**src/rtl/slave_req_tag_allocator.sv**
```systemverilog
// Tag allocator for the slave bridge request recorder: grants the lowest free slot, stages the
// recorder write and tracks occupancy. Optional SLAVE_TAG_STATS_EN adds hwm and err_cnt outputs.
module slave_req_tag_allocator #(
    parameter int TAG_WIDTH   = 5,
    parameter int ENTRY_WIDTH = 32
) (
    input  logic                   clk,
    input  logic                   arst,
    input  logic                   alloc_valid,
    output logic                   alloc_ready,
    input  logic [ENTRY_WIDTH-1:0] alloc_entry,
    output logic [TAG_WIDTH-1:0]   alloc_tag,
    output logic                   req_wr_en,
    output logic [TAG_WIDTH-1:0]   req_wr_addr,
    output logic [ENTRY_WIDTH-1:0] req_wr_data,
    input  logic                   free_valid,
    input  logic [TAG_WIDTH-1:0]   free_tag,
    output logic                   free_err,
`ifdef SLAVE_TAG_STATS_EN
    output logic [TAG_WIDTH:0]     hwm,
    output logic [7:0]             err_cnt,
`endif
    output logic [TAG_WIDTH:0]     outstanding_cnt,
    output logic                   full,
    output logic                   empty
);

    localparam int NUM_TAGS = 2 ** TAG_WIDTH;
    localparam logic [TAG_WIDTH:0]   CNT_MAX = (TAG_WIDTH+1)'(NUM_TAGS);
    localparam logic [NUM_TAGS-1:0]  ONE_HOT0 = {{(NUM_TAGS-1){1'b0}}, 1'b1};

    typedef enum logic {IDLE, WRITE} wr_state_t;

    logic [NUM_TAGS-1:0]    busy_reg;
    logic [TAG_WIDTH:0]     cnt_reg, cnt_next;
    wr_state_t              state_reg;
    logic [TAG_WIDTH-1:0]   stage_tag_reg;
    logic [ENTRY_WIDTH-1:0] stage_entry_reg;
    logic                   free_err_reg;
    logic [TAG_WIDTH-1:0]   enc_tag;
    logic                   handshake;
    logic                   free_ok;
    logic [NUM_TAGS-1:0]    set_vec;
    logic [NUM_TAGS-1:0]    clr_vec;

    // Lowest free bit wins: scan downward so the last assignment is the lowest index.
    always_comb begin
        enc_tag = '0;
        for (int i = NUM_TAGS - 1; i >= 0; i--) begin
            if (!busy_reg[i]) enc_tag = TAG_WIDTH'(i);
        end
    end

    assign full        = (cnt_reg == CNT_MAX);
    assign empty       = (cnt_reg == '0);
    assign alloc_ready = !full;
    assign alloc_tag   = full ? '0 : enc_tag;
    assign handshake   = alloc_valid && alloc_ready;
    assign free_ok     = free_valid && busy_reg[free_tag];
    assign set_vec     = handshake ? (ONE_HOT0 << alloc_tag) : '0;
    assign clr_vec     = free_ok ? (ONE_HOT0 << free_tag) : '0;

    always_comb begin
        cnt_next = cnt_reg;
        if (handshake && !free_ok)      cnt_next = cnt_reg + 1'b1;
        else if (!handshake && free_ok) cnt_next = cnt_reg - 1'b1;
    end

    // A freed tag never collides with the granted one, so set/clear order per bit is moot.
    generate
        for (genvar gi = 0; gi < NUM_TAGS; gi++) begin : g_busy
            always_ff @(posedge clk or posedge arst) begin
                if (arst)             busy_reg[gi] <= 1'b0;
                else if (set_vec[gi]) busy_reg[gi] <= 1'b1;
                else if (clr_vec[gi]) busy_reg[gi] <= 1'b0;
            end
        end
    endgenerate

    always_ff @(posedge clk or posedge arst) begin
        if (arst) begin
            cnt_reg         <= '0;
            state_reg       <= IDLE;
            stage_tag_reg   <= '0;
            stage_entry_reg <= '0;
            free_err_reg    <= 1'b0;
        end else begin
            cnt_reg      <= cnt_next;
            free_err_reg <= free_valid && !busy_reg[free_tag];
            case (state_reg)
                IDLE:    state_reg <= handshake ? WRITE : IDLE;
                WRITE:   state_reg <= handshake ? WRITE : IDLE;
                default: state_reg <= IDLE;
            endcase
            if (handshake) begin
                stage_tag_reg   <= alloc_tag;
                stage_entry_reg <= alloc_entry;
            end
        end
    end

    assign req_wr_en       = (state_reg == WRITE);
    assign req_wr_addr     = stage_tag_reg;
    assign req_wr_data     = stage_entry_reg;
    assign free_err        = free_err_reg;
    assign outstanding_cnt = cnt_reg;

`ifdef SLAVE_TAG_STATS_EN
    logic [TAG_WIDTH:0] hwm_reg;
    logic [7:0]         err_cnt_reg;

    always_ff @(posedge clk or posedge arst) begin
        if (arst) begin
            hwm_reg     <= '0;
            err_cnt_reg <= '0;
        end else begin
            if (cnt_next > hwm_reg) hwm_reg <= cnt_next;
            if (free_err_reg && err_cnt_reg != 8'hFF) err_cnt_reg <= err_cnt_reg + 8'd1;
        end
    end

    assign hwm     = hwm_reg;
    assign err_cnt = err_cnt_reg;
`endif

endmodule

```
**config.mk**
```make
export PLATFORM = asap7
export DESIGN_NAME = slave_req_tag_allocator
export DESIGN_NICKNAME = d
export VERILOG_FILES = /design/src/rtl/slave_req_tag_allocator.sv
export SDC_FILE = /design/constraint.sdc
export NUM_CORES = 1
export LEC_CHECK = 0
export BUFFER_PORTS_ARGS = -buffer_cell BUFx2_ASAP7_75t_R
export CORE_ASPECT_RATIO = 0.9
export CORE_MARGIN = 2.5
export CORE_UTILIZATION = 35
export CORNER = BC
export DETAILED_ROUTE_END_ITERATION = 10
export PLACE_DENSITY_LB_ADDON = 0.1
export SKIP_CTS_REPAIR_TIMING = 1
export SLEW_MARGIN = 20
export SYNTH_ARGS = -nofsm -noshare
export SYNTH_HDL_FRONTEND = slang
export SYNTH_SLANG_ARGS = --single-unit
```
**constraint.sdc**
```tcl
# times in ps, capacitances in fF
create_clock -name clk -period 1015 [get_ports clk]
set_input_delay 203 -clock clk [delete_from_list [all_inputs] [get_ports clk]]
set_output_delay 203 -clock clk [all_outputs]
set_load 2 [all_outputs]
```
==> results of run 1 <==
==> worst min-delay path by stage <==
stage / startpoint / endpoint / slack, ps / cells after the start
3_3_place_gp: req_wr_addr[4]$_DFFE_PP0P_ / req_wr_addr[4]$_DFFE_PP0P_ / 39 / 1
5_1_grt: req_wr_addr[4]$_DFFE_PP0P_ / req_wr_addr[4]$_DFFE_PP0P_ / 40 / 1
4_1_cts: req_wr_addr[4]$_DFFE_PP0P_ / req_wr_addr[4]$_DFFE_PP0P_ / 39 / 1
3_5_place_dp: req_wr_addr[4]$_DFFE_PP0P_ / req_wr_addr[4]$_DFFE_PP0P_ / 39 / 1
2_1_floorplan: req_wr_addr[4]$_DFFE_PP0P_ / req_wr_addr[4]$_DFFE_PP0P_ / 37 / 1
6_report: req_wr_addr[4]$_DFFE_PP0P_ / req_wr_addr[4]$_DFFE_PP0P_ / 39 / 1
==> metal layers <==
metal	vias to the layer above	global-route usage (%)	wire length, um
M1	2057	-	-
M2	3256	15.6	840
M3	332	11.4	883
M4	45	2.69	200
M5	0	1.36	54
M6	0	0	0
M7	-	0	0
==> worst max-delay path, stage by stage <==
cell and delay, ps:
BUFx2_ASAP7_75t_R 38, NAND2x2_ASAP7_75t_R 80, INVx2_ASAP7_75t_R 36, OA31x2_ASAP7_75t_R 40, INVx1_ASAP7_75t_R 19, FAx1_ASAP7_75t_R 24, INVx1_ASAP7_75t_R 15, FAx1_ASAP7_75t_R 27
OA211x2_ASAP7_75t_R 39, AO22x1_ASAP7_75t_R 20, XNOR2x2_ASAP7_75t_R 21
==> logic make-up after synthesis <==
| logic type | Yosys count | share of synthesized area (%) |
|---|---|---|
| xor+xnor | 3 | 0.686 |
| other cells | 1 | 0.0623 |
| buf+inv | 125 | 10.2 |
| simple gates | 146 | 20.4 |
| compound gates | 170 | 26.5 |
| fa+ha+maj | 2 | 0.582 |
| flops | 77 | 41.6 |
==> cell type report <==
class	instances	area [um^2]	area share [%]
Clock buffer	12	1.62	1.96
Clock inverter	3	0.496	0.602
Multi-Input combinational cell	321	33.8	41.0
Inverter	94	4.23	5.13
Tie cell	77	3.37	4.09
Sequential cell	77	29.2	35.4
Timing Repair Buffer	94	6.87	8.33
Tap cell	98	2.86	3.47
==> power by group through the flow <==
| stage | Clock (mW) | Sequential [mW] | Combinational [mW] |
|---|---|---|---|
| 2_1_floorplan | 0 | 0.179 | 0.240 |
| 3_3_place_gp | 0 | 0.187 | 0.280 |
| 3_5_place_dp | 0 | 0.187 | 0.281 |
| 4_1_cts | 0.0886 | 0.184 | 0.281 |
| 5_1_grt | 0.0920 | 0.187 | 0.294 |
| 6_report | 0.0866 | 0.185 | 0.281 |
==> cells in the final DEF, fill, tap and decap left out, types with 5 or more instances in the layout <==
| cell | count |
|---|---|
| AO221x1_ASAP7_75t_R | 5 |
| BUFx2_ASAP7_75t_R | 93 |
| NAND2x1_ASAP7_75t_R | 18 |
| AND2x2_ASAP7_75t_R | 11 |
| OR3x1_ASAP7_75t_R | 21 |
| OAI21x1_ASAP7_75t_R | 12 |
| INVx1_ASAP7_75t_R | 89 |
| AO21x1_ASAP7_75t_R | 55 |
| AND3x1_ASAP7_75t_R | 13 |
| TIEHIx1_ASAP7_75t_R | 77 |
| OR4x1_ASAP7_75t_R | 19 |
| OA21x2_ASAP7_75t_R | 41 |
| AO32x1_ASAP7_75t_R | 10 |
| OAI22x1_ASAP7_75t_R | 12 |
| OR5x1_ASAP7_75t_R | 9 |
| DFFASRHQNx1_ASAP7_75t_R | 77 |
| BUFx4_ASAP7_75t_R | 9 |
| NOR2x1_ASAP7_75t_R | 16 |
| OR2x2_ASAP7_75t_R | 8 |
| OA211x2_ASAP7_75t_R | 21 |
| AOI21x1_ASAP7_75t_R | 5 |
| AND4x1_ASAP7_75t_R | 22 |
==> metrics by stage <==
step | instance area, um^2 | std cells
3_3_place_gp | 80.3 | 761
3_5_place_dp | 80.3 | 761
5_1_grt | 82.4 | 776
2_1_floorplan | 73.5 | 600
4_1_cts | 82.4 | 776
6_report | 82.4 | 776
==> results.tsv, run 1 <==
metric	value	unit
run_status	complete, no violations	
timing.hold.ws	38.9	ps
tightest_pin_transition	211	ps
global_route_total_overflow	0	
cp-endpoint	outstanding_cnt[3]$_DFFE_PP0P_	
timing.final.max_slew_violations	0	
ys_async_sr_fraction	100	%
regToRegStartpoint	outstanding_cnt[3]$_DFFE_PP0P_	
wl	1.98	mm
r2r-end	outstanding_cnt[3]$_DFFE_PP0P_	
synthesis.yosys.warnings	1	
post-dp-hpwl	1.48	mm
post_route_antenna_net_violation_count	0	
fin_nets	717	
wl_per_cell	2.55	um
synth.most_common_cell	INVx1_ASAP7_75t_R	
switchingPower	0.246	mW
slew_headroom	34.2	%
die-area	367	um^2
syn2layout_area_growth	17.5	%
sequential_cell_area_fraction_in_the_yosys_report	41.6	%
drive_above_1_share	30.8	%
place_ws	428	ps
drt_pre_antenna_iters	4	
finalSetupViolCount	0	
design.portCount	94	
hold_violation_total_from_the_final_report	0	
worst-r2r-cell-count	12	
floorplan.die.height	18.4	um
rsz0062_at_grt	no	
total_power	0.552	mW
clk_root_buffer_cell	BUFx4_ASAP7_75t_R	
detail_route.iter0.violations	185	
power_per_cell_area	6700	mW/mm^2
clkSlewWorstSetupHoldPaths	19	ps
internal_power	0.306	mW
fmax	1840	MHz
clockBufferDepth	2	
syn-mean-instance-area	0.134	um^2
gp_congestion	0.563	
vias	5690	
post_synth_inst_count	524	
portBuffers	93	
min_path_type	register to register	
grt_max_degree	74	
grt_pass1_vias	4946	
total_leakage_power	39.3	nW
commonest_cells_post_synth	90 x INVx1_ASAP7_75t_R, 77 x DFFASRHQNx1_ASAP7_75t_R, 55 x AO21x1_ASAP7_75t_R, 41 x OA21x2_ASAP7_75t_R, 22 x AND4x1_ASAP7_75t_R	
timing.max_cap.violations	0	
start_util	35.7	%
timing.final.ws_setup	470	ps
final.period_utilization	53.6	%
worst-path-max-fanout	45	
timing.setup.tns	0	ps
crit_required	1049	ps
clk_latency	49	ps
clock_power_share	15.7	%
synthesis.area	70.2	um^2
die_width	19.9	um
type_of_origin_of_the_critical_path	input pin	
worstPathArrival	578	ps
number_of_buffers_created_by_cts	9	
post_drt_via_cell_ratio	7.33	
worstSetupStartpoint	alloc_valid	
cts_tree	built	
synth.ff_latch_count	77	
remaining_drc_errors	0	
power_frac_comb	50.8	%
std_cell_rows	49	
switching_share	44.6	%
grt_pass1_wl	2.93	mm
synthTopCellsByArea	DFFASRHQNx1_ASAP7_75t_R 42%, AO21x1_ASAP7_75t_R 6.9%, OA21x2_ASAP7_75t_R 6.0%	
fill_cells	1098	
yosys.area.top_type	DFFASRHQNx1_ASAP7_75t_R	
synth_top_area_share	41.6	%
cts-htree-levels	3	
fraction_of_power_consumed_by_sequential_logic	33.5	%
synth.lib_cells_used.distinct	40	
n_antenna_cell	0	
cts_sinks	77	
tot_gr_track_use	6.33	%
timing_worst_setup_path_type	input pin to register	
post-route-util	41.9	%
fin_skew	3.63	ps
setup.reg_to_reg.worst_slack	535	ps
synth_top_flop_cell	DFFASRHQNx1_ASAP7_75t_R	
core	196	um^2
power.ir.vdd_worst	2.00	mV
setup.worst_path.end_class	register	
layout_min_cycle_time	545	ps
Power figures use the tool's default switching activity.
==> inputs of run 2 (changes only) <==
clock period = 467 ps   (was 1015 ps; I/O delays follow)
==> results.tsv, run 2 (same netlist as run 1, synthesis figures left out) <==
metric	value	unit	change
cpPeakStageDelay	36	ps	-44 ps
syn2layout_area_growth	17.8	%	
timing.setup.tns	0	ps	unchanged
vias	5686		-0.070%
portBuffers	93		unchanged
slew_headroom	30.1	%	-4.0 points
core	196	um^2	unchanged
gp_congestion	0.574		+1.8%
floorplan.die.height	18.4	um	unchanged
most-common-layout-cells	93 x BUFx2_ASAP7_75t_R, 89 x INVx1_ASAP7_75t_R, 77 x DFFASRHQNx1_ASAP7_75t_R, 77 x TIEHIx1_ASAP7_75t_R, 55 x AO21x1_ASAP7_75t_R		
drt_pre_antenna_iters	4		unchanged
timing_worst_setup_path_type	input pin to register		
place_ws	21.9	ps	-406 ps
timing.final.max_slew_violations	0		unchanged
cts_tree	built		
post-route-util	42.1	%	+0.12 points
worst-path-stages	14		+3
worstPathArrival	435	ps	-144 ps
postLayoutCellArea	82.6	um^2	+0.28%
cts_sinks	77		unchanged
setup.worst_path.end_class	register		
timing.max_cap.violations	0		unchanged
power_per_cell_area	14400	mW/mm^2	+120%
die-area	367	um^2	unchanged
total_leakage_power	39.7	nW	+0.93%
worst-r2r-cell-count	13		+1
layout_min_cycle_time	401	ps	
holdPathStages	1		unchanged
fmax	2490	MHz	
detail_route.iter0.violations	182		-1.6%
post_route_antenna_net_violation_count	0		unchanged
leading_cell_type_in_the_layout_fill_and_taps_excluded	BUFx2_ASAP7_75t_R		
finalSetupViolCount	0		unchanged
drive_above_1_share	31.4	%	+0.61 points
grt_max_degree	58		-22%
std_cell_rows	49		unchanged
fill_cells	1069		-2.6%
tightest_pin_transition	224	ps	+12.9 ps
post_drt_via_cell_ratio	7.27		-0.84%
min_path_type	register to register		
global_route_total_overflow	0		unchanged
n_antenna_cell	0		unchanged
timing.final.ws_setup	66.0	ps	-404 ps
clk_latency	49	ps	about the same
worst-path-max-fanout	13		-71%
worstPathCellList	BUFx2 -> INVx1 -> OA211x2 -> OR4x1 -> AND3x1 -> AOI211x1 -> OA31x2 -> INVx1 -> FAx1 -> INVx1 -> FAx1 -> OA211x2 -> AO22x1 -> XNOR2x2		
clockBufferDepth	2		unchanged
design.portCount	94		unchanged
grt_pass1_wl	2.97	mm	+1.5%
start_util	35.7	%	unchanged
remaining_drc_errors	0		unchanged
power.ir.vdd_worst	3.22	mV	+61%
tot_gr_track_use	6.38	%	+0.049 points
fin_nets	722		+0.70%
run_status	complete, no violations		
path_common_cell	INVx1_ASAP7_75t_R		
post-dp-hpwl	1.49	mm	about the same
clk_root_buffer_cell	BUFx4_ASAP7_75t_R		
hold_violation_total_from_the_final_report	0		unchanged
wl_per_cell	2.52	um	-1.3%
crit_slowest_cell	OA211x2_ASAP7_75t_R		
crit_family	compound AO/OA/AOI/OAI gates		
die_width	19.9	um	unchanged
worst-path-buf-inv	4		unchanged
total_power	1.19	mW	+120%
cts-htree-levels	3		unchanged
fin_skew	4.03	ps	+0.395 ps
final.period_utilization	85.9	%	
grt_pass1_vias	5049		+2.1%
wl	1.97	mm	-0.51%
rsz0062_at_grt	no		
clkSlewWorstSetupHoldPaths	18	ps	about the same
number_of_buffers_created_by_cts	9		unchanged
detailed_place.area	80.8	um^2	+0.62%
type_of_origin_of_the_critical_path	input pin		
crit_required	501	ps	-548 ps
[run 2: cell count changes in the layout (fill, tap and decap cells not counted), sizes merged]
cell / delta
BUF: +5
INV: +2
CKINVDC: -1
[run 2: final timing paths]
| check | start | endpoint | slack [ps] |
|---|---|---|---|
| max | free_tag[0] | outstanding_cnt[3]$_DFFE_PP0P_ | 66 |
| min | req_wr_addr[4]$_DFFE_PP0P_ | req_wr_addr[4]$_DFFE_PP0P_ | 39 |
| max reg2reg | busy_reg[1]$_DFFE_PP0P_ | outstanding_cnt[3]$_DFFE_PP0P_ | 99 |
| min reg2reg | req_wr_addr[4]$_DFFE_PP0P_ | req_wr_addr[4]$_DFFE_PP0P_ | 39 |
| max in group asynchronous | arst | req_wr_data[19]$_DFFE_PP0P_ | 309 |
| min in group asynchronous | arst | busy_reg[16]$_DFFE_PP0P_ | 76 |
[run 2: where the power goes]
part	switching [mW]	internal, mW
Sequential	0.0845	0.319
Clock	0.0933	0.0848
Combinational	0.356	0.252
Total	0.534	0.656
[run 2: area by class of cell]
class | instances | area (um^2) | share of cell area [%]
clock buffers | 12 | 1.50 | 1.82
clock inverters | 4 | 0.350 | 0.423
inverters | 94 | 4.23 | 5.12
multi-input cells | 321 | 33.8 | 40.9
flip-flops and latches | 77 | 29.2 | 35.3
well taps | 98 | 2.86 | 3.46
tie cells | 77 | 3.37 | 4.08
repair buffers | 99 | 7.36 | 8.91
[run 2: stage by stage]
stage | hold WS [ps] | instances
after global routing | 39.3 | 782
after CTS | 38.9 | 782
after detailed placement | 38.8 | 766
final | 38.7 | 782
after global placement | 38.5 | 766
after floorplan | 37.2 | 600
[run 2: layer usage]
layer	global-route usage [%]	wire length (um)	vias to the layer above
M1	-	-	2068
M2	16.4	856	3174
M3	11.2	851	392
M4	2.30	210	52
M5	1.42	49	0
M6	0	0	0
M7	0	0	-
==> inputs of run 3 (changes only) <==
CTS_CLUSTER_DIAMETER = 8   (was default)
RECOVER_POWER = 50   (was default)
==> results.tsv, run 3 (same netlist as run 1, synthesis figures left out) <==
metric	value	unit	change
run_status	finished, violations left		
violations	max-capacitance violations, max-slew violations		
drive_above_1_share	31.1	%	-0.29 points
vias	5777		+1.6%
type_of_origin_of_the_critical_path	input pin		
slew_headroom	-21.8	%	-52 points
worst_hold_path.endpoint	req_wr_addr[4]$_DFFE_PP0P_		
timing.max_cap.violations	1		+1
fmax	2490	MHz	about the same
postLayoutCellArea	82.4	um^2	-0.25%
timing.hold.ws	38.7	ps	-0.00340 ps
internal_power	0.657	mW	about the same
layout_min_cycle_time	401	ps	+0.345 ps
switchingPower	0.533	mW	about the same
power_frac_comb	51.2	%	about the same
detail_route.iter0.violations	168		-7.7%
setup.worst_path.end_class	register		
worst-r2r-cell-count	13		unchanged
drt_pre_antenna_iters	4		unchanged
die_width	19.9	um	unchanged
post-route-util	42.0	%	-0.10 points
cts-htree-levels	3		unchanged
syn2layout_area_growth	17.5	%	
post_drt_via_cell_ratio	7.39		+1.6%
power_per_cell_area	14400	mW/mm^2	+0.25%
wl	1.97	mm	+0.10%
clkSlewWorstSetupHoldPaths	18	ps	about the same
path_common_cell	INVx1_ASAP7_75t_R		
grt_pass1_wl	2.97	mm	unchanged
place_ws	21.9	ps	unchanged
top_layer_used	M5		
final.period_utilization	85.9	%	about the same
timing.setup.tns	0	ps	unchanged
regToRegStartpoint	busy_reg[1]$_DFFE_PP0P_		
place_inst	766		unchanged
min_path_type	register to register		
cpPeakStageDelay	36	ps	about the same
core	196	um^2	unchanged
setup.reg_to_reg.worst_slack	99	ps	about the same
portBuffers	93		unchanged
rsz0062_at_grt	no		
cts_sinks	77		unchanged
cts_tree	built		
grt_max_degree	58		unchanged
fin_skew	4.06	ps	+0.0311 ps
hold_violation_total_from_the_final_report	0		unchanged
n_antenna_cell	0		unchanged
timing_worst_setup_path_type	input pin to register		
remaining_drc_errors	0		unchanged
worst-path-max-fanout	13		unchanged
floorplan.die.height	18.4	um	unchanged
crit_slowest_cell	OA211x2_ASAP7_75t_R		
tightest_pin_transition	390	ps	+166 ps
fin_nets	722		unchanged
design.portCount	94		unchanged
r2r-end	outstanding_cnt[3]$_DFFE_PP0P_		
holdPathStages	1		unchanged
switching_share	44.8	%	about the same
crit_required	501	ps	about the same
most-common-layout-cells	94 x BUFx2_ASAP7_75t_R, 90 x INVx1_ASAP7_75t_R, 77 x DFFASRHQNx1_ASAP7_75t_R, 77 x TIEHIx1_ASAP7_75t_R, 55 x AO21x1_ASAP7_75t_R		
fraction_of_power_consumed_by_sequential_logic	33.8	%	about the same
gp_congestion	0.574		unchanged
clockBufferDepth	2		unchanged
crit_family	compound AO/OA/AOI/OAI gates		
worstPathArrival	435	ps	about the same
worstPathCellList	BUFx2 -> INVx1 -> OA211x2 -> OR4x1 -> AND3x1 -> AOI211x1 -> OA31x2 -> INVx1 -> FAx1 -> INVx1 -> FAx1 -> OA211x2 -> AO22x1 -> XNOR2x2		
number_of_buffers_created_by_cts	9		unchanged
wl_per_cell	2.52	um	+0.10%
start_util	35.7	%	unchanged
tot_gr_track_use	6.38	%	unchanged
die-area	367	um^2	unchanged
std_cell_rows	49		unchanged
post_route_antenna_net_violation_count	0		unchanged
layout.cells.non_filler	782		unchanged
clk_root_buffer_cell	BUFx4_ASAP7_75t_R		
total_power	1.19	mW	about the same
clk_latency	50	ps	about the same
global_route_total_overflow	0		unchanged
clock_power_share	15.0	%	about the same
min_from	req_wr_addr[4]$_DFFE_PP0P_		
wl_m3	853	um	+0.24%
finalSetupViolCount	0		unchanged
detailed_place.area	80.8	um^2	unchanged
total_leakage_power	39.6	nW	-0.23%
timing.final.ws_setup	65.6	ps	-0.345 ps
leading_cell_type_in_the_layout_fill_and_taps_excluded	BUFx2_ASAP7_75t_R		
worstSetupStartpoint	free_tag[0]		
wl_m4	213	um	+1.4%
grt_pass1_vias	5049		unchanged
timing.final.max_slew_violations	58		+58
worst-path-buf-inv	4		unchanged
route.layer.m2.wl	850	um	-0.70%
post-dp-hpwl	1.49	mm	unchanged
power.ir.vdd_worst	3.23	mV	+0.37%
[run 3: power by group through the flow]
stage          Combinational [mW]  Clock [mW]  Sequential, mW
4_1_cts                     0.609       0.182           0.402
2_1_floorplan               0.521           0           0.390
3_5_place_dp                0.608           0           0.409
5_1_grt                     0.637       0.189           0.407
3_3_place_gp                0.609           0           0.409
6_report                    0.610       0.178           0.402
[run 3: layer usage]
layer	track usage (%)	up-vias
M3	11.2	403
M5	1.42	0
M4	2.30	59
M1	-	2068
M2	16.4	3247
M7	0	-
M6	0	0
[run 3: layout make-up]
type | instances | area [um^2]
Tie cell | 77 | 3.37
Clock buffer | 12 | 1.50
Clock inverter | 4 | 0.350
Fill cell | 1068 | 114
Sequential cell | 77 | 29.2
Tap cell | 98 | 2.86
Inverter | 94 | 4.21
Multi-Input combinational cell | 321 | 33.6
Timing Repair Buffer | 99 | 7.35
[run 3: worst max path at each step]
stage	end	slack (ps)	cells past startpoint
5_1_grt	outstanding_cnt[3]$_DFFE_PP0P_	56	14
4_1_cts	alloc_tag[0]	65	8
3_5_place_dp	outstanding_cnt[3]$_DFFE_PP0P_	22	14
3_3_place_gp	outstanding_cnt[3]$_DFFE_PP0P_	29	14
6_report	outstanding_cnt[3]$_DFFE_PP0P_	66	14
2_1_floorplan	outstanding_cnt[3]$_DFFE_PP0P_	81	14
